The PDK used here is IHP SG13G2 with a modified .lib file: the timing, capacitance and power values were changed, while the .lef, .gds and wire RC files are unchanged. All results below are for the modified .lib, and differ from what the original PDK gives.

$ cat src/rtl/mac_sched_pkg.sv
// mac_sched_pkg: state encodings and default tile geometry shared by
// the ping-pong MAC tile scheduler and its lane trackers.
package mac_sched_pkg;

    localparam logic [2:0] IDLE  = 3'd0;
    localparam logic [2:0] RUN   = 3'd1;
    localparam logic [2:0] STALL = 3'd2;
    localparam logic [2:0] FLUSH = 3'd3;
    localparam logic [2:0] DONE  = 3'd4;

    localparam int DEF_DOT_LEN   = 53;
    localparam int DEF_NUM_TILES = 4;

endpackage

$ cat src/rtl/mac_lane_tracker.sv
// mac_lane_tracker: pending-result flag, clear pulse and free flag for
// one local accumulator lane.
module mac_lane_tracker (
    input  logic clk_i,
    input  logic rst_i,
    input  logic set_i,
    input  logic hs_i,
    output logic pend_nxt_o,
    output logic clear_o,
    output logic free_o
);

    logic pend_q;
    logic pend_d;
    logic clear_q;
    logic clear_d;

    always_comb begin
        pend_d  = set_i | (pend_q & ~hs_i);
        clear_d = hs_i;
    end

    always_ff @(posedge clk_i or posedge rst_i) begin
        if (rst_i) begin
            pend_q  <= 1'b0;
            clear_q <= 1'b0;
        end else begin
            pend_q  <= pend_d;
            clear_q <= clear_d;
        end
    end

    // Free means the lane is neither pending nor clearing in the next cycle.
    assign pend_nxt_o = pend_d;
    assign clear_o    = clear_q;
    assign free_o     = ~pend_d & ~clear_d;

endmodule

$ cat src/rtl/mac_pingpong_scheduler.sv
// mac_pingpong_scheduler: alternates dot-product tiles between two MAC lanes
// and drains finished lanes over valid/ready. Optional: MAC_SCHED_PERF_EN.
module mac_pingpong_scheduler
    import mac_sched_pkg::*;
#(
    parameter int DOT_LEN   = DEF_DOT_LEN,
    parameter int NUM_TILES = DEF_NUM_TILES,
    parameter int CNT_W     = 9,
    parameter int TILE_W    = 8
) (
    input  logic              clk_i,
    input  logic              rst_i,
    input  logic              start_i,
    input  logic              drain_ready_i,
    output logic              local_en_0,
    output logic              local_en_1,
    output logic              clear_local_0,
    output logic              clear_local_1,
    output logic              drain_valid_o,
    output logic              drain_sel_o,
    output logic [TILE_W-1:0] tile_idx_o,
    output logic              busy_o,
`ifdef MAC_SCHED_PERF_EN
    output logic [15:0]       stall_cnt_o,
`endif
    output logic              done_o
);

    logic [2:0]        state_q, state_d;
    logic [TILE_W-1:0] tile_q, tile_d;
    logic [CNT_W-1:0]  cnt_q, cnt_d;
    logic              ptr_q, ptr_d;
    logic [1:0]        en_q, en_d;
    logic              dv_q, dv_d;
    logic              sel_q, sel_d;
    logic              busy_q, busy_d;
    logic              done_q, done_d;

    logic       lane;
    logic       last_mac;
    logic       hs;
    logic [1:0] set_pend;
    logic [1:0] hs_lane;
    logic [1:0] pend_nxt;
    logic [1:0] clear;
    logic [1:0] free;

    assign lane     = tile_q[0];
    assign last_mac = (state_q == RUN) && (cnt_q == CNT_W'(DOT_LEN - 1));
    assign set_pend = {last_mac & lane, last_mac & ~lane};
    assign hs       = dv_q & drain_ready_i;
    assign hs_lane  = {hs & ptr_q, hs & ~ptr_q};

    mac_lane_tracker u_lane0 (
        .clk_i      (clk_i),
        .rst_i      (rst_i),
        .set_i      (set_pend[0]),
        .hs_i       (hs_lane[0]),
        .pend_nxt_o (pend_nxt[0]),
        .clear_o    (clear[0]),
        .free_o     (free[0])
    );

    mac_lane_tracker u_lane1 (
        .clk_i      (clk_i),
        .rst_i      (rst_i),
        .set_i      (set_pend[1]),
        .hs_i       (hs_lane[1]),
        .pend_nxt_o (pend_nxt[1]),
        .clear_o    (clear[1]),
        .free_o     (free[1])
    );

    always_ff @(posedge clk_i or posedge rst_i) begin
        if (rst_i) begin
            state_q <= IDLE;
            tile_q  <= '0;
            cnt_q   <= '0;
            ptr_q   <= 1'b0;
            en_q    <= 2'b00;
            dv_q    <= 1'b0;
            sel_q   <= 1'b0;
            busy_q  <= 1'b0;
            done_q  <= 1'b0;
        end else begin
            state_q <= state_d;
            tile_q  <= tile_d;
            cnt_q   <= cnt_d;
            ptr_q   <= ptr_d;
            en_q    <= en_d;
            dv_q    <= dv_d;
            sel_q   <= sel_d;
            busy_q  <= busy_d;
            done_q  <= done_d;
        end
    end

    always_comb begin
        state_d = state_q;
        tile_d  = tile_q;
        cnt_d   = cnt_q;
        unique case (state_q)
            IDLE: begin
                if (start_i) begin
                    state_d = RUN;
                    tile_d  = '0;
                    cnt_d   = '0;
                end
            end
            RUN: begin
                if (last_mac) begin
                    cnt_d = '0;
                    if (tile_q == TILE_W'(NUM_TILES - 1)) begin
                        state_d = FLUSH;
                    end else if (free[~lane]) begin
                        tile_d = tile_q + TILE_W'(1);
                    end else begin
                        state_d = STALL;
                    end
                end else begin
                    cnt_d = cnt_q + CNT_W'(1);
                end
            end
            STALL: begin
                if (free[~lane]) begin
                    state_d = RUN;
                    tile_d  = tile_q + TILE_W'(1);
                end
            end
            FLUSH: begin
                if (&free) begin
                    state_d = DONE;
                end
            end
            DONE: begin
                state_d = IDLE;
                tile_d  = '0;
            end
            default: begin
                state_d = IDLE;
                tile_d  = '0;
                cnt_d   = '0;
            end
        endcase
    end

    // Outputs are registered from next-state values so they line up with state.
    always_comb begin
        en_d = 2'b00;
        if (state_d == RUN) begin
            en_d[tile_d[0]] = 1'b1;
        end
        ptr_d  = (state_q == IDLE) ? 1'b0 : (ptr_q ^ hs);
        dv_d   = |pend_nxt;
        sel_d  = ptr_d;
        busy_d = (state_d != IDLE);
        done_d = (state_d == DONE);
    end

    assign local_en_0    = en_q[0];
    assign local_en_1    = en_q[1];
    assign clear_local_0 = clear[0];
    assign clear_local_1 = clear[1];
    assign drain_valid_o = dv_q;
    assign drain_sel_o   = sel_q;
    assign tile_idx_o    = tile_q;
    assign busy_o        = busy_q;
    assign done_o        = done_q;

`ifdef MAC_SCHED_PERF_EN
    logic [15:0] stall_cnt_q, stall_cnt_d;

    always_comb begin
        stall_cnt_d = stall_cnt_q;
        if ((state_q == IDLE) && start_i) begin
            stall_cnt_d = '0;
        end else if ((state_q == STALL) && (stall_cnt_q != 16'hFFFF)) begin
            stall_cnt_d = stall_cnt_q + 16'd1;
        end
    end

    always_ff @(posedge clk_i or posedge rst_i) begin
        if (rst_i) begin
            stall_cnt_q <= '0;
        end else begin
            stall_cnt_q <= stall_cnt_d;
        end
    end

    assign stall_cnt_o = stall_cnt_q;
`endif

endmodule

$ cat config.mk
export PLATFORM = ihp-sg13g2
export DESIGN_NAME = mac_pingpong_scheduler
export DESIGN_NICKNAME = d
export VERILOG_FILES = /design/src/rtl/mac_sched_pkg.sv /design/src/rtl/mac_lane_tracker.sv /design/src/rtl/mac_pingpong_scheduler.sv
export SDC_FILE = /design/constraint.sdc
export NUM_CORES = 1
export LEC_CHECK = 0
export ABC_AREA = 1
export BUFFER_PORTS_ARGS = -buffer_cell sg13g2_buf_2
export CORE_UTILIZATION = 40
export CTS_CLUSTER_SIZE = 7
export DETAILED_ROUTE_END_ITERATION = 16
export GPL_TIMING_DRIVEN = 0
export LIB_FILES = /design/modified/sg13g2_stdcell_typ_1p20V_25C.lib
export PLACE_DENSITY = 0.69
export SLEW_MARGIN = 40
export SYNTH_ARGS = -nofsm -noshare
export SYNTH_HDL_FRONTEND = slang
export SYNTH_HIERARCHICAL = 1
export SYNTH_SLANG_ARGS = --single-unit
$ cat constraint.sdc
create_clock -name clk_i -period 2.2 [get_ports clk_i]
set_clock_uncertainty 0.2 [all_clocks]
set_input_delay 0.44 -clock clk_i [delete_from_list [all_inputs] [get_ports clk_i]]
set_output_delay 0.44 -clock clk_i [all_outputs]
set_load 0.005 [all_outputs]
$ cat ihp-sg13g2_excerpts/config.mk
# Some lines of ihp-sg13g2/config.mk
# The design's config.mk overrides what is set with ?=.
export DONT_USE_CELLS += \
sg13g2_lgcp_1 \
sg13g2_sighold \
sg13g2_slgcp_1 \
sg13g2_dfrbp_2
export IO_PLACER_V ?= Metal2
export IO_PLACER_H ?= Metal3
export MIN_ROUTING_LAYER    ?= Metal2
export MAX_ROUTING_LAYER    ?= Metal5
$ cat ihp-sg13g2_excerpts/tech.lef
# Some lines of ihp-sg13g2/lef/sg13g2_tech.lef
LAYER Metal2
  TYPE ROUTING ;
  DIRECTION VERTICAL ;
  PITCH 0.48 ;
  WIDTH 0.20 ;
END Metal2
LAYER Metal3
  TYPE ROUTING ;
  DIRECTION HORIZONTAL ;
  PITCH 0.42 ;
  WIDTH 0.20 ;
END Metal3
LAYER Metal4
  TYPE ROUTING ;
  DIRECTION VERTICAL ;
  PITCH 0.48 ;
  WIDTH 0.20 ;
END Metal4
LAYER Metal5
  TYPE ROUTING ;
  DIRECTION HORIZONTAL ;
  PITCH 0.42 ;
  WIDTH 0.20 ;
END Metal5
# Some lines of ihp-sg13g2/lef/sg13g2_stdcell.lef
SITE CoreSite
  CLASS CORE ;
  SIZE 0.48 BY 3.78 ;
END CoreSite
$ cat ihp-sg13g2_excerpts/setRC.tcl
# Some lines of ihp-sg13g2/setRC.tcl
# Resistance in kohm and capacitance in pF, per um of wire. Final timing uses extracted values instead.
set_layer_rc -layer Metal2 -resistance 2.53519E-03 -capacitance 1.69121E-04
set_layer_rc -layer Metal3 -resistance 1.54329E-03 -capacitance 1.82832E-04
set_layer_rc -layer Metal4 -resistance 6.31424E-04 -capacitance 1.66454E-04
set_layer_rc -layer Metal5 -resistance 6.84051E-04 -capacitance 8.57431E-05
set_wire_rc -signal -resistance 2.07259E-03 -capacitance 1.73072E-04
set_wire_rc -clock -resistance 2.48603E-03 -capacitance 1.44812E-04
$ cat ihp-sg13g2_excerpts/modified/cells.lib
/* Modified .lib (not the original IHP SG13G2 values) */
/* An excerpt, not the whole library; the values are the modified ones that the flow read. Cells:
   for some kinds of gate, the type with the most total area after synthesis of the first run. It
   also covers part of the worst setup path after layout of the first run. Delay tables are given
   for some arcs of that path, cut to the rows and columns near its slews and loads. Where several
   tables fit an arc's edges, the slowest sets its delay; tables that set no delay on this path are
   left out. Further tables are examples, with their first few index points only. Other cells,
   attributes and tables are omitted. */
/* /design/modified/sg13g2_stdcell_typ_1p20V_25C.lib (modified) */
library (sg13g2_stdcell_typ_1p20V_25C) {
  delay_model : table_lookup;
  capacitive_load_unit (1,pf);
  leakage_power_unit : "1pW";
  time_unit : "1ns";
  voltage_unit : "1V";
  nom_voltage : 1.2;
  power_lut_template (POWER_7x7ds1) {
    variable_1 : input_transition_time;
    variable_2 : total_output_net_capacitance;
  }
  lu_table_template (TIMING_DELAY_7x7ds1) {
    variable_1 : input_net_transition;
    variable_2 : total_output_net_capacitance;
  }
  power_lut_template (passive_POWER_7x1ds1) {
    variable_1 : input_transition_time;
  }
  cell (sg13g2_a21oi_1) {
    area : 9.072;
    cell_leakage_power : 177.439;
    pin (Y) {
      direction : "output";
      function : "!((A1*A2)+B1)";
      timing () {
        related_pin : "A1";
        timing_sense : negative_unate;
        timing_type : combinational;
        cell_rise (TIMING_DELAY_7x7ds1) {
          index_1 ("0.0186, 0.0966");
          index_2 ("0.001, 0.0234, 0.039");
          values ( \
            "0.0516012, 0.196573, 0.29561", \
            "0.0799126, 0.232278, 0.331781" \
          );
        }
      }
    }
    pin (A1) {
      direction : "input";
      capacitance : 0.00373726;
      rise_capacitance : 0.00370254;
      fall_capacitance : 0.00377198;
    }
    pin (A2) {
      direction : "input";
      capacitance : 0.00378137;
      rise_capacitance : 0.00383882;
      fall_capacitance : 0.00372392;
    }
    pin (B1) {
      direction : "input";
      capacitance : 0.00356908;
      rise_capacitance : 0.00365651;
      fall_capacitance : 0.00348166;
    }
  }
  cell (sg13g2_and2_1) {
    area : 9.072;
    cell_leakage_power : 271.092;
    pin (X) {
      direction : "output";
      function : "(A*B)";
      timing () {
        related_pin : "A";
        timing_sense : positive_unate;
        timing_type : combinational;
        cell_rise (TIMING_DELAY_7x7ds1) {
          index_1 ("0.0186, 0.0966");
          index_2 ("0.001, 0.0234");
          values ( \
            "0.0629826, 0.128328", \
            "0.0935628, 0.159833" \
          );
        }
      }
    }
    pin (A) {
      direction : "input";
      capacitance : 0.00274596;
      rise_capacitance : 0.00274792;
      fall_capacitance : 0.002744;
    }
    pin (B) {
      direction : "input";
      capacitance : 0.00273901;
      rise_capacitance : 0.00279666;
      fall_capacitance : 0.00268136;
    }
  }
  cell (sg13g2_buf_1) {
    area : 7.2576;
    pin (X) {
      direction : "output";
      function : "A";
      timing () {
        related_pin : "A";
        timing_sense : positive_unate;
        timing_type : combinational;
        cell_rise (TIMING_DELAY_7x7ds1) {
          index_1 ("0.0186, 0.0966");
          index_2 ("0.001, 0.0234, 0.039, 0.0648");
          values ( \
            "0.0352876, 0.0818736, 0.112813, 0.163881", \
            "0.0589118, 0.105952, 0.136941, 0.18793" \
          );
        }
      }
    }
    pin (A) {
      direction : "input";
      capacitance : 0.00303294;
      rise_capacitance : 0.00307226;
      fall_capacitance : 0.00299363;
    }
  }
  cell (sg13g2_dfrbpq_1) {
    area : 48.9888;
    cell_leakage_power : 775.984;
    pin (Q) {
      direction : "output";
      function : "IQ";
      timing () {
        related_pin : "CLK";
        timing_sense : non_unate;
        timing_type : rising_edge;
        cell_rise (TIMING_DELAY_7x7ds1) {
          index_1 ("0.0186, 0.0966");
          index_2 ("0.001, 0.0234");
          values ( \
            "0.123486, 0.175029", \
            "0.153168, 0.205165" \
          );
        }
      }
    }
    pin (CLK) {
      direction : "input";
      capacitance : 0.00249271;
      rise_capacitance : 0.00267242;
      fall_capacitance : 0.00228306;
      internal_power () {
        rise_power (passive_POWER_7x1ds1) {
          index_1 ("0.0186, 0.0966");
          values ( \
            "0.00983165, 0.00948784" \
          );
        }
      }
    }
    pin (D) {
      direction : "input";
      capacitance : 0.00127766;
      rise_capacitance : 0.00126858;
      fall_capacitance : 0.00128675;
    }
    pin (RESET_B) {
      direction : "input";
      capacitance : 0.00457799;
      rise_capacitance : 0.00458693;
      fall_capacitance : 0.00457054;
    }
    ff (IQ,IQN) {
      clear : "RESET_B'";
      clocked_on : "CLK";
      next_state : "D";
    }
  }
  cell (sg13g2_inv_1) {
    area : 5.4432;
    cell_leakage_power : 135.457;
    pin (Y) {
      direction : "output";
      function : "!(A)";
      timing () {
        related_pin : "A";
        timing_sense : negative_unate;
        timing_type : combinational;
        cell_rise (TIMING_DELAY_7x7ds1) {
          index_1 ("0.0186, 0.0966");
          index_2 ("0.001, 0.0234");
          values ( \
            "0.0154235, 0.0636727", \
            "0.0298751, 0.0955342" \
          );
        }
      }
      internal_power () {
        related_pin : "A";
        rise_power (POWER_7x7ds1) {
          index_1 ("0.0186, 0.0966");
          index_2 ("0.001, 0.0234");
          values ( \
            "0.00154874, 0.00199158", \
            "0.00154828, 0.00174507" \
          );
        }
      }
    }
    pin (A) {
      direction : "input";
      capacitance : 0.00335492;
      rise_capacitance : 0.00341546;
      fall_capacitance : 0.00329438;
    }
  }
  cell (sg13g2_nand2_1) {
    area : 7.2576;
    cell_leakage_power : 99.1196;
    pin (Y) {
      direction : "output";
      function : "!(A*B)";
    }
    pin (A) {
      direction : "input";
      capacitance : 0.00305909;
      rise_capacitance : 0.0031033;
      fall_capacitance : 0.00301487;
    }
    pin (B) {
      direction : "input";
      capacitance : 0.00315681;
      rise_capacitance : 0.00328179;
      fall_capacitance : 0.00303181;
    }
  }
  cell (sg13g2_nand2_2) {
    area : 10.8864;
    pin (Y) {
      direction : "output";
      function : "!(A*B)";
      timing () {
        related_pin : "A";
        timing_sense : negative_unate;
        timing_type : combinational;
        cell_rise (TIMING_DELAY_7x7ds1) {
          index_1 ("0.0186, 0.0966, 0.174");
          index_2 ("0.001, 0.0468");
          values ( \
            "0.0194226, 0.0823584", \
            "0.0370233, 0.122884", \
            "0.0455276, 0.154815" \
          );
        }
      }
    }
    pin (A) {
      direction : "input";
      capacitance : 0.00592712;
      rise_capacitance : 0.00602527;
      fall_capacitance : 0.00582897;
    }
    pin (B) {
      direction : "input";
      capacitance : 0.00605592;
      rise_capacitance : 0.00630945;
      fall_capacitance : 0.00580239;
    }
  }
  cell (sg13g2_nor2_1) {
    area : 7.2576;
    cell_leakage_power : 148.433;
    pin (Y) {
      direction : "output";
      function : "!(A+B)";
      internal_power () {
        related_pin : "B";
        rise_power (POWER_7x7ds1) {
          index_1 ("0.0186, 0.0966, 0.174");
          index_2 ("0.001, 0.0234");
          values ( \
            "0.00126675, 0.00150368", \
            "0.00121944, 0.00136004", \
            "0.00130683, 0.0013475" \
          );
        }
      }
    }
    pin (A) {
      direction : "input";
      capacitance : 0.00294946;
      rise_capacitance : 0.00292181;
      fall_capacitance : 0.0029771;
    }
    pin (B) {
      direction : "input";
      capacitance : 0.00283149;
      rise_capacitance : 0.00290299;
      fall_capacitance : 0.00275998;
    }
  }
  cell (sg13g2_nor4_2) {
    area : 21.7728;
    pin (Y) {
      direction : "output";
      function : "!(A+B+C+D)";
      timing () {
        related_pin : "D";
        timing_sense : negative_unate;
        timing_type : combinational;
        cell_rise (TIMING_DELAY_7x7ds1) {
          index_1 ("0.0186, 0.0966, 0.174");
          index_2 ("0.001, 0.0468");
          values ( \
            "0.0404728, 0.220944", \
            "0.0562492, 0.237595", \
            "0.0678665, 0.255343" \
          );
        }
      }
    }
    pin (A) {
      direction : "input";
      capacitance : 0.00558611;
      rise_capacitance : 0.00552158;
      fall_capacitance : 0.00565064;
    }
    pin (B) {
      direction : "input";
      capacitance : 0.00554565;
      rise_capacitance : 0.00552882;
      fall_capacitance : 0.00556246;
    }
    pin (C) {
      direction : "input";
      capacitance : 0.0055019;
      rise_capacitance : 0.00552915;
      fall_capacitance : 0.00547465;
    }
    pin (D) {
      direction : "input";
      capacitance : 0.00536795;
      rise_capacitance : 0.00554712;
      fall_capacitance : 0.00518878;
    }
  }
  cell (sg13g2_o21ai_1) {
    area : 9.072;
    cell_leakage_power : 246.948;
    pin (Y) {
      direction : "output";
      function : "!((A1+A2)*B1)";
      timing () {
        related_pin : "A1";
        timing_sense : negative_unate;
        timing_type : combinational;
        cell_rise (TIMING_DELAY_7x7ds1) {
          index_1 ("0.0186, 0.0966");
          index_2 ("0.001, 0.0234, 0.039");
          values ( \
            "0.0641678, 0.214682, 0.317745", \
            "0.0915344, 0.245791, 0.349125" \
          );
        }
      }
    }
    pin (A1) {
      direction : "input";
      capacitance : 0.00350641;
      rise_capacitance : 0.00360275;
      fall_capacitance : 0.00341008;
    }
    pin (A2) {
      direction : "input";
      capacitance : 0.00347422;
      rise_capacitance : 0.00366864;
      fall_capacitance : 0.00327981;
    }
    pin (B1) {
      direction : "input";
      capacitance : 0.00333802;
      rise_capacitance : 0.0034316;
      fall_capacitance : 0.00324443;
    }
  }
  cell (sg13g2_xnor2_1) {
    area : 14.5152;
    cell_leakage_power : 264.883;
    pin (Y) {
      direction : "output";
      function : "!(A^B)";
      timing () {
        related_pin : "B";
        timing_sense : positive_unate;
        timing_type : combinational;
        when : "A";
        cell_fall (TIMING_DELAY_7x7ds1) {
          index_1 ("0.0186, 0.0966, 0.174");
          index_2 ("0.001, 0.0234");
          values ( \
            "0.0618683, 0.140343", \
            "0.0894039, 0.169954", \
            "0.107283, 0.188828" \
          );
        }
      }
    }
    pin (A) {
      direction : "input";
      capacitance : 0.00584666;
      rise_capacitance : 0.00588118;
      fall_capacitance : 0.00581214;
    }
    pin (B) {
      direction : "input";
      capacitance : 0.00529184;
      rise_capacitance : 0.00531399;
      fall_capacitance : 0.00526969;
    }
  }
}
Results with the modified .lib:
# The excerpt's cells in the synthesized netlist of the first run

Cells by type:

| cell type                    | number | total area (um2) |
|---|---|---|
| dfrbpq_1                     | 29     | 1420.7 |
| nor2_1                       | 73     | 529.8 |
| inv_1                        | 44     | 239.5 |
| nand2_1                      | 16     | 116.1 |
| xnor2_1                      | 5      | 72.6 |
| nand2_2                      | 5      | 54.4 |
| a21oi_1                      | 3      | 27.2 |
| nor4_2                       | 1      | 21.8 |
| and2_1                       | 1      | 9.1 |
| o21ai_1                      | 1      | 9.1 |
| types not in the excerpt (9) | 60     | 582.4 |
| all cells                    | 238    | 3082.6 |

# Worst setup path after layout of the first run, arc by arc

With extracted wires. A load is pins plus wire; the timer also models wire resistance, so a delay can differ from the table's value at that load.

Kind: register to register
Clock arrival at the launching flip-flop: 0.1565 ns

Arc by arc:

| cell type | pins     | transitions  | input wire delay (ns) | input transition (ns) | output load (pF) | arc delay (ns) | arrival at the output (ns) |
|---|---|---|---|---|---|---|---|
| dfrbpq_1  | CLK to Q | rise to rise | 0.0000                | 0.0247                | 0.0079           | 0.1417         | 0.2982 |
| buf_1     | A to X   | rise to rise | 0.0000                | 0.0333                | 0.0352           | 0.1095         | 0.4077 |
| nor3_2    | B to Y   | rise to fall | 0.0006                | 0.1058                | 0.0260           | 0.0622         | 0.4705 |
| nand2_2   | A to Y   | fall to rise | 0.0003                | 0.0428                | 0.0149           | 0.0460         | 0.5169 |
| nor2_2    | A to Y   | rise to fall | 0.0001                | 0.0417                | 0.0229           | 0.0403         | 0.5573 |
| inv_1     | A to Y   | fall to rise | 0.0004                | 0.0346                | 0.0070           | 0.0322         | 0.5898 |
| nor2_1    | B to Y   | rise to fall | 0.0000                | 0.0284                | 0.0107           | 0.0315         | 0.6213 |
| nor3_1    | C to Y   | fall to rise | 0.0001                | 0.0332                | 0.0192           | 0.1450         | 0.7664 |
| nand2_2   | B to Y   | rise to fall | 0.0002                | 0.1738                | 0.0282           | 0.1406         | 0.9072 |
| nor4_2    | D to Y   | fall to rise | 0.0004                | 0.1046                | 0.0141           | 0.1096         | 1.0172 |
| nand2_1   | A to Y   | rise to fall | 0.0001                | 0.1161                | 0.0154           | 0.1258         | 1.1431 |
| xnor2_1   | B to Y   | fall to fall | 0.0002                | 0.1061                | 0.0040           | 0.1023         | 1.2456 |
| nor2_1    | B to Y   | fall to rise | 0.0000                | 0.0402                | 0.0033           | 0.0362         | 1.2819 |
| nor2_1    | B to Y   | rise to fall | 0.0000                | 0.0321                | 0.0039           | 0.0213         | 1.3032 |
| inv_1     | A to Y   | fall to rise | 0.0000                | 0.0162                | 0.0020           | 0.0171         | 1.3203 |

Data arrival time: 1.3203 ns
Data required time: 2.0719 ns
Slack: 0.7516 ns

Results with the modified .lib:
==> flow_metrics.tcl, run 1 <==
set metrics [dict create \
    grt_max_degree 9 \
    rsz0062_at_grt "false" \
    cts_tree "done" \
    p_sw_frac 0.296 \
    grt_busiest_layer "Metal2" \
    firstDrtPassIters 4 \
    cp.required_ps 2070 \
    crit_type "reg2reg" \
    grt.metal2_usage 0.118 \
    setup_viol 0 \
    dp_slack_ps 619 \
    syn_inst 238 \
    rrSetupSlack_ps 750 \
    io_buffers 19 \
    multiInputGateArea_um2 1370 \
    insertion_delay_ps 160 \
    overflow 0 \
    ctsHoldBuffers 0 \
    hold_viol 0 \
    switchingPower_mw 0.424 \
    maxCapViolations 0 \
    period_share 0.658 \
    fin_ws_ps 752 \
    maxSlewHeadroom 0.914 \
    crit-reg2reg-launch "done_o" \
    worstPathMaxFanout 8 \
    r2r_cells 14 \
    cts_max_level 3 \
    whs_endpoint "cnt_q[4]" \
    slew_viol_final 0 \
    clkPwrFrac 0.157 \
    dieHeight_um 123 \
    startpoint_type "register" \
    die_area_um2 15100 \
    p_total_mw 1.43 \
    synth_nets 242 \
    drt_iter0_markers 49 \
    leakage_nw 335 \
    nets 278 \
    routed_wl_mm 4.82 \
    cts_resized 0 \
    synth.cell_area_um2 3080 \
    yosysTopAreaCell "dfrbpq_1" \
    drv_fanout 0 \
    ys_types 19 \
    routed_via_density 5.30 \
    p_per_area_nw_per_um2 415 \
    rr_endpoint "tile_idx_o[5]" \
    vias 1458 \
    nFillCells 453 \
    finalCriticalPeriod_ps 1450 \
    drive_gt1_frac 0.200 \
    ant_nets 0 \
    pin_count 20 \
    start_util 0.424 \
    gp_congestion 0.471 \
    synth_area_leaders "dfrbpq_1 (46%), nor2_1 (17%), inv_1 (7.8%)" \
    use_metal4 0 \
    metal3_usage 0.0808 \
    cts_root_buf "buf_4" \
    status "complete, no violations" \
    worst_ep_arrival_time_ps 1320 \
    register_area_um2 1420 \
    antenna_found_initial 0 \
    drc_errors 0 \
    hp-start "cnt_q[4]" \
    area_growth_pct 11.9 \
    final_util 0.475 \
    p_int_mw 1.01 \
    antenna_cells 0 \
    grt_pass1_vias 1541 \
    fmax_mhz 690 \
    clock-sinks 29 \
    ys_seq_elements 29 \
    cp-end-kind "register" \
    synth_warnings 5 \
    clkTransAtPathRegs_ps 30 \
    worst_slew_pin_slew_ps 216 \
    pwr-share-comb 0.243 \
    rows 22 \
    die_x_um 123 \
    cts_setup_buffers 0 \
    wl_per_cell_um 17.5 \
    whs_path_depth 2 \
    gr-usage-all-layers 0.0486 \
    netlist.area_leader.share 0.461 \
    core_um2 7260 \
    grt_pass1_wl_mm 8.34 \
    fin_tns_setup_ps 0 \
    sequentialPowerShare 0.600 \
    ys_seq_area_frac 0.461 \
    nWellTaps 0 \
    hp-class "reg2reg" \
    cts_buffers 9 \
    syn_avg_cell_area_um2 13.0 \
    ir_drop_mv 3.44 \
    clockBufferDepth 2 \
    hpwlAfterDp_mm 3.77 \
]
-- cells in the final DEF, fill, tap and decap left out, types with 9 or more instances in the layout --
cell | synthesis | final
inv_1 | 44 | 44
nor2_1 | 73 | 73
buf_2 | 0 | 19
nor3_1 | 24 | 24
buf_4 | 0 | 9
nor2b_1 | 11 | 11
nand2_1 | 16 | 16
dfrbpq_1 | 29 | 29
buf_1 | 0 | 9
-- critical path: stages (launching register included) --
cell and delay (ps):
dfrbpq_1 140, buf_1 110, nor3_2 60, nand2_2 50, nor2_2 40, inv_1 30, nor2_1 30, nor3_1 140
nand2_2 140, nor4_2 110, nand2_1 130, xnor2_1 100, nor2_1 40, nor2_1 20, inv_1 20
-- Yosys cell counts (all sizes together) --
cell / count
nand3b: 1
nand3: 2
a21oi: 3
xnor2: 5
nor3: 26
nor2b: 16
nand2: 21
nor2: 80
dfrbpq: 29
and2: 1
o21ai: 1
inv: 51
nor4: 1
a22oi: 1
-- power groups by stage --
stage	clock network (mW)	registers (mW)	logic, mW
floorplan	0	0.851	0.259
global placement	0	0.862	0.340
detailed placement	0	0.862	0.355
CTS	0.233	0.860	0.353
global route	0.259	0.873	0.404
finish	0.225	0.859	0.347
-- state kept, by name, indices dropped and copies added, names as in the netlist, 2 cells and up --
signal	flops
state_q	2
tile_idx_o	8
en_q	2
cnt_q	9
-- layer usage --
| layer | wire length (um) | up-vias |
|---|---|---|
| Metal3 | 2270 | 18 |
| Metal1 | - | 807 |
| Metal5 | 0 | - |
| Metal4 | 76 | 0 |
| Metal2 | 2470 | 633 |
-- area by class of cell --
class | instances | area share
flip-flops and latches | 29 | 0.412
repair buffers | 25 | 0.0626
clock buffers | 12 | 0.0442
inverters | 51 | 0.0841
multi-input cells | 158 | 0.397
-- worst max path at each step --
stage	startpoint	to	slack [ps]	cells past startpoint
CTS	done_o	tile_idx_o[6]	750	15
global placement	drain_ready_i	tile_idx_o[5]	640	11
detailed placement	drain_ready_i	tile_idx_o[7]	620	12
global route	done_o	tile_idx_o[5]	610	14
finish	done_o	tile_idx_o[5]	750	14
floorplan	drain_ready_i	tile_idx_o[5]	830	10
-- per-stage QoR --
step / std cells / hold WS [ps] / area, um^2
5_1_grt: 275 / 30.8 / 3450
3_5_place_dp: 263 / 16.3 / 3300
3_3_place_gp: 257 / 15.9 / 3260
2_1_floorplan: 238 / 6.19 / 3080
6_report: 275 / 21.6 / 3450
4_1_cts: 275 / 22.3 / 3450
-- cell families after synthesis --
kind of cell              synth area share
AOI/OAI and AO/OA                   0.0153
xor gates and xnor gates            0.0235
buffers and inverters               0.0942
DFF                                  0.461
and+or+nand+nor                      0.406
Power figures use the tool's default switching activity.
==> inputs of run 2 (changes only) <==
--- a/config.mk
+++ b/config.mk
@@ -12,7 +12,7 @@
 export DETAILED_ROUTE_END_ITERATION = 16
 export GPL_TIMING_DRIVEN = 0
 export LIB_FILES = /design/modified/sg13g2_stdcell_typ_1p20V_25C.lib
-export PLACE_DENSITY = 0.69
+export PLACE_DENSITY = 0.71
 export SLEW_MARGIN = 40
 export SYNTH_ARGS = -nofsm -noshare
 export SYNTH_HDL_FRONTEND = slang
==> constraint.sdc (replaced) <==
create_clock -name clk_i -period 1.2 [get_ports clk_i]
set_clock_uncertainty 0.2 [all_clocks]
set_input_delay 0.24 -clock clk_i [delete_from_list [all_inputs] [get_ports clk_i]]
set_output_delay 0.24 -clock clk_i [all_outputs]
set_load 0.005 [all_outputs]
Results with the modified .lib:
==> run 2 against run 1 <==
Against the previous run: the flow now finishes with violations (negative setup slack); register-to-register slack got worse by 810 ps; clock-buffer cell count unchanged; setup slack got worse by 810 ps; first-iteration DRC count up 69%; utilization rose by 5.8 points; power increased by 99%; routed wire length rose by 25%; sequential share of layout area fell by 4.1 points; hold slack improved by 8.8 ps.
==> flow_metrics.tcl, run 2 (synthesis results as in run 1) <==
set metrics [dict create \
    status "finished, violations left" \
    failed_checks "negative setup slack" \
    vias 1616 \
    clock-sinks 29 \
    nets 312 \
    start_util 0.424 \
    wl_per_cell_um 19.6 \
    dp.cells 263 \
    overflow 0 \
    fin_ws_ps -60.0 \
    cts_root_buf "buf_4" \
    antenna_found_initial 0 \
    grt_pass1_vias 1660 \
    pin_count 20 \
    routed_wl_mm 6.04 \
    leakage_nw 311 \
    rows 22 \
    gr-usage-all-layers 0.0579 \
    setup_viol 8 \
    cp-end-kind "register" \
    grt_pass1_wl_mm 9.71 \
    grt_max_degree 9 \
    core_um2 7260 \
    final_common_cell "nor2_1" \
    ant_nets 0 \
    routed_via_density 5.23 \
    die_area_um2 15100 \
    nFillCells 434 \
    ctsHoldBuffers 0 \
    worst_ep_arrival_time_ps 1130 \
    rrSetupSlack_ps -60 \
    ir_drop_mv 5.55 \
    clkTransAtPathRegs_ps 20 \
    cp.required_ps 1070 \
    io_buffers 19 \
    gp_congestion 0.466 \
    clockBufferDepth 2 \
    cts_max_level 3 \
    mostFrequentLayoutCells "nor2_1 (61), inv_1 (40), buf_1 (36)" \
    dieHeight_um 123 \
    drc_errors 0 \
    cts_tree "done" \
    top_register "cnt_q" \
    finalCriticalPeriod_ps 1260 \
    p_per_area_nw_per_um2 736 \
    worst_slew_pin_slew_ps 201 \
    stdcell_count 309 \
    hold_viol 0 \
    antenna_cells 0 \
    fin_tns_setup_ps -242 \
    period_share 1.05 \
    slew_viol_final 0 \
    maxCapViolations 0 \
    rsz0062_at_grt "true" \
    largest_reg_flops 9 \
    cts_buffers 9 \
    worstPathMaxFanout 3 \
    hp-class "reg2reg" \
    maxSlewHeadroom 0.920 \
    drv_fanout 0 \
    startpoint_type "register" \
    area_growth_pct 25.6 \
    fmax_mhz 794 \
    crit_type "reg2reg" \
    hpwlAfterDp_mm 3.94 \
    die_x_um 123 \
    insertion_delay_ps 160 \
    drt_iter0_markers 83 \
    firstDrtPassIters 4 \
    nWellTaps 0 \
    drive_gt1_frac 0.317 \
]
-- run 2: cell types whose count changed in the layout (fill, tap and decap cells not counted), moves of 7 or more --
cell      change
dfrbpq_1      -9
nor3_1        -7
buf_1        +27
dfrbpq_2      +9
nor3_2        +7
nor2_2       +12
nor2_1       -12
-- run 2: area by class of cell --
cell class / instances / area, um^2 / area share
Clock buffer: 12 / 152 / 0.0394
Inverter: 51 / 298 / 0.0769
Multi-Input combinational cell: 158 / 1480 / 0.382
Sequential cell: 29 / 1440 / 0.371
Timing Repair Buffer: 59 / 504 / 0.130
-- run 2: what timing repair did --
action,CTS,global route
pin swaps,14,25
setup buffers,35,12
setup endpoints to repair,13,15
resized for setup,19,24
-- run 2: layer usage --
layer / GRT usage / wire length, um / up-vias
Metal5: 0 / 0 / -
Metal4: 0.00215 / 252 / 0
Metal3: 0.0877 / 2440 / 43
Metal2: 0.150 / 3350 / 698
Metal1: - / - / 875
-- run 2: worst paths after layout --
check	start	endpoint	cells after the start
max	cnt_q[2]	en_q[1]	14
max in group asynchronous	rst_i	tile_idx_o[0]	4
min	cnt_q[4]	cnt_q[4]	2
max reg2reg	cnt_q[2]	en_q[1]	14
min reg2reg	cnt_q[4]	cnt_q[4]	2
min in group asynchronous	rst_i	u_lane1/clear_o	2
-- run 2: critical path, stage by stage (launching register included) --
cell,delay (ps)
dfrbpq_2,150
inv_2,30
nor2_2,40
nand3_1,140
nor2_2,80
inv_2,40
nor2_2,40
nor3_2,30
buf_2,60
o21ai_1,130
buf_1,80
nor3_1,20
nor2_1,50
nor2_2,40
nor3_2,40
-- run 2: metrics by stage --
step	setup WS (ps)	power [mW]	hold slack, ps	utilization	instance area (um^2)
detailed placement	-206	2.22	14.5	0.455	3310
CTS	-8.94	2.77	27.0	0.518	3760
global placement	-149	2.20	14.7	0.449	3260
floorplan	8.09	2.04	6.19	-	3090
finish	-60.0	2.85	30.4	0.533	3870
global route	-159	3.08	41.2	0.533	3870
-- run 2: report_power, final --
part	switching (mW)	internal (mW)	total, mW
combinational	0.546	0.287	0.834
sequential	0.113	1.49	1.60
clock	0.250	0.166	0.417
==> inputs of run 3 (changes only) <==
--- a/config.mk
+++ b/config.mk
@@ -7,12 +7,14 @@
 export LEC_CHECK = 0
 export ABC_AREA = 1
 export BUFFER_PORTS_ARGS = -buffer_cell sg13g2_buf_2
+export CORE_MARGIN = 30
 export CORE_UTILIZATION = 40
 export CTS_CLUSTER_SIZE = 7
 export DETAILED_ROUTE_END_ITERATION = 16
 export GPL_TIMING_DRIVEN = 0
 export LIB_FILES = /design/modified/sg13g2_stdcell_typ_1p20V_25C.lib
 export PLACE_DENSITY = 0.71
+export REMOVE_ABC_BUFFERS = 1
 export SLEW_MARGIN = 40
 export SYNTH_ARGS = -nofsm -noshare
 export SYNTH_HDL_FRONTEND = slang
Results with the modified .lib:
==> run 3 against run 2 <==
Against the previous run: the run still ends with negative setup slack unresolved; non-clock buffer count down 3; largest power group unchanged; hold slack worse by 2.2 ps; highest routed layer unchanged; critical path type unchanged; first-iteration DRC count down 12%.
==> flow_metrics.tcl, run 3 (synthesis results as in run 1) <==
set metrics [dict create \
    drc_errors 0 \
    nFillCells 462 \
    drive_gt1_frac 0.288 \
    clockBufferDepth 2 \
    critPathMaxStageDelay_ps 140 \
    final_common_cell "nor2_1" \
    largest_reg_flops 9 \
    drv_fanout 0 \
    hp-class "reg2reg" \
    leakage_nw 341 \
    io_buffers 19 \
    worst_ep_arrival_time_ps 1130 \
    status "finished, violations left" \
    cts_max_level 3 \
    p_sw_frac 0.311 \
    grt.metal2_usage 0.0940 \
    cp_cell_sequence "nor2b_2 -> nand3_1 -> nor2_2 -> inv_2 -> buf_2 -> nor2_2 -> nor3_2 -> nand2_2 -> o21ai_1 -> buf_1 -> nor3_2 -> nor2_1 -> nor2_2 -> nor2b_1" \
    setup_viol 6 \
    sequentialPowerShare 0.574 \
    startpoint "cnt_q[5]" \
    fin_ws_ps -69.4 \
    crit-reg2reg-launch "cnt_q[5]" \
    rows 23 \
    die_area_um2 21800 \
    wl_metal2_mm 3.42 \
    p_int_mw 1.92 \
    worstPathMaxFanout 3 \
    worst_slew_pin_slew_ps 208 \
    clkPwrFrac 0.145 \
    ant_nets 0 \
    cts_tree "done" \
    mostFrequentLayoutCells "nor2_1 (65), inv_1 (41), buf_1 (37)" \
    pin_count 20 \
    antenna_found_initial 0 \
    maxSlewHeadroom 0.917 \
    routed_wl_mm 5.88 \
    vias 1609 \
    gr-usage-all-layers 0.0352 \
    grt_busiest_layer "Metal2" \
    top_register "cnt_q" \
    firstDrtPassIters 4 \
    dp_slack_ps -211 \
    insertion_delay_ps 160 \
    cp-end-kind "register" \
    dieHeight_um 148 \
    switchingPower_mw 0.867 \
    dr_wl_metal3_mm 2.27 \
    core_um2 7600 \
    metal3_usage 0.0516 \
    drt_iter0_markers 73 \
    crit_type "reg2reg" \
    finalCriticalPeriod_ps 1270 \
    grt_max_degree 9 \
    hold_viol 0 \
    cp_slowest_cell "dfrbpq_2" \
    fmax_mhz 788 \
    overflow 0 \
    rsz0062_at_grt "true" \
    nWellTaps 0 \
    cp_common_cell "nor2_2" \
    antenna_cells 0 \
    pwr-share-comb 0.282 \
    maxCapViolations 0 \
    startpoint_type "register" \
    ir_drop_mv 5.20 \
    critical_path_buf_inv_count 3 \
    wl_metal4_um 192 \
    failed_checks "negative setup slack" \
    grt_pass1_vias 1450 \
    grt_pass1_wl_mm 8.63 \
    gp_congestion 0.496 \
    p_per_area_nw_per_um2 730 \
    area_growth_pct 23.7 \
    cts_buffers 9 \
    start_util 0.406 \
    cp.required_ps 1060 \
    p_total_mw 2.79 \
    slew_viol_final 0 \
    period_share 1.06 \
    critical_path.top_delay_family "simple AND/OR/NAND/NOR gates" \
    routed_via_density 5.26 \
    clkTransAtPathRegs_ps 20 \
    nets 309 \
    ctsHoldBuffers 0 \
    clock-sinks 29 \
    hpwlAfterDp_mm 4.08 \
    cts_root_buf "buf_4" \
    wl_per_cell_um 19.2 \
    hp-start "cnt_q[4]" \
    die_x_um 148 \
    use_metal4 0 \
]
## run 3: worst reg2reg max path, stage by stage (launching register included)
cell	delay (ps)
dfrbpq_2	140
nor2b_2	70
nand3_1	130
nor2_2	70
inv_2	30
buf_2	50
nor2_2	50
nor3_2	30
nand2_2	40
o21ai_1	80
buf_1	70
nor3_2	60
nor2_1	30
nor2_2	60
nor2b_1	70
## run 3: timing repair
| item | 4_1_cts | 5_1_grt |
|---|---|---|
| resized for setup | 21 | 14 |
| setup buffers | 21 | 14 |
| pin swaps | 11 | 21 |
| endpoints found under the setup margin | 13 | 12 |
## run 3: area by class of cell
type	count	area [um^2]	share of cell area
Clock buffer	12	152	0.0400
Sequential cell	29	1440	0.376
Inverter	51	299	0.0785
Timing Repair Buffer	56	461	0.121
Multi-Input combinational cell	158	1470	0.384
## run 3: path summary, 6_finish.rpt
path,endpoint,slack [ps],cells past startpoint
max,en_q[0],-70,14
min,cnt_q[4],30,2
max reg2reg,en_q[0],-70,14
min reg2reg,cnt_q[4],30,2
max in group asynchronous,cnt_q[4],480,4
min in group asynchronous,u_lane0/clear_o,50,2
## run 3: through the flow
stage               area, um^2  TNS (ps)  hold slack [ps]   util  cells
finish                    3810      -187             28.2  0.502    306
detailed placement        3300     -1700             18.4  0.434    263
global route              3810      -694             35.5  0.502    306
CTS                       3670         0             29.8  0.483    294
global placement          3260     -1360             14.1  0.429    257
floorplan                 3080     -37.8             6.19      -    238
## run 3: power by group through the flow
stage / Clock, mW / Combinational (mW) / Sequential [mW]
after CTS: 0.417 / 0.704 / 1.59
after floorplan: 0 / 0.475 / 1.56
after detailed placement: 0 / 0.643 / 1.58
after global routing: 0.451 / 0.879 / 1.62
final: 0.403 / 0.785 / 1.60
after global placement: 0 / 0.628 / 1.58
## run 3: per-layer routing
layer	share of wire	vias to the layer above
Metal2	0.58	699
Metal5	0	-
Metal3	0.39	38
Metal4	0.033	0
Metal1	-	872
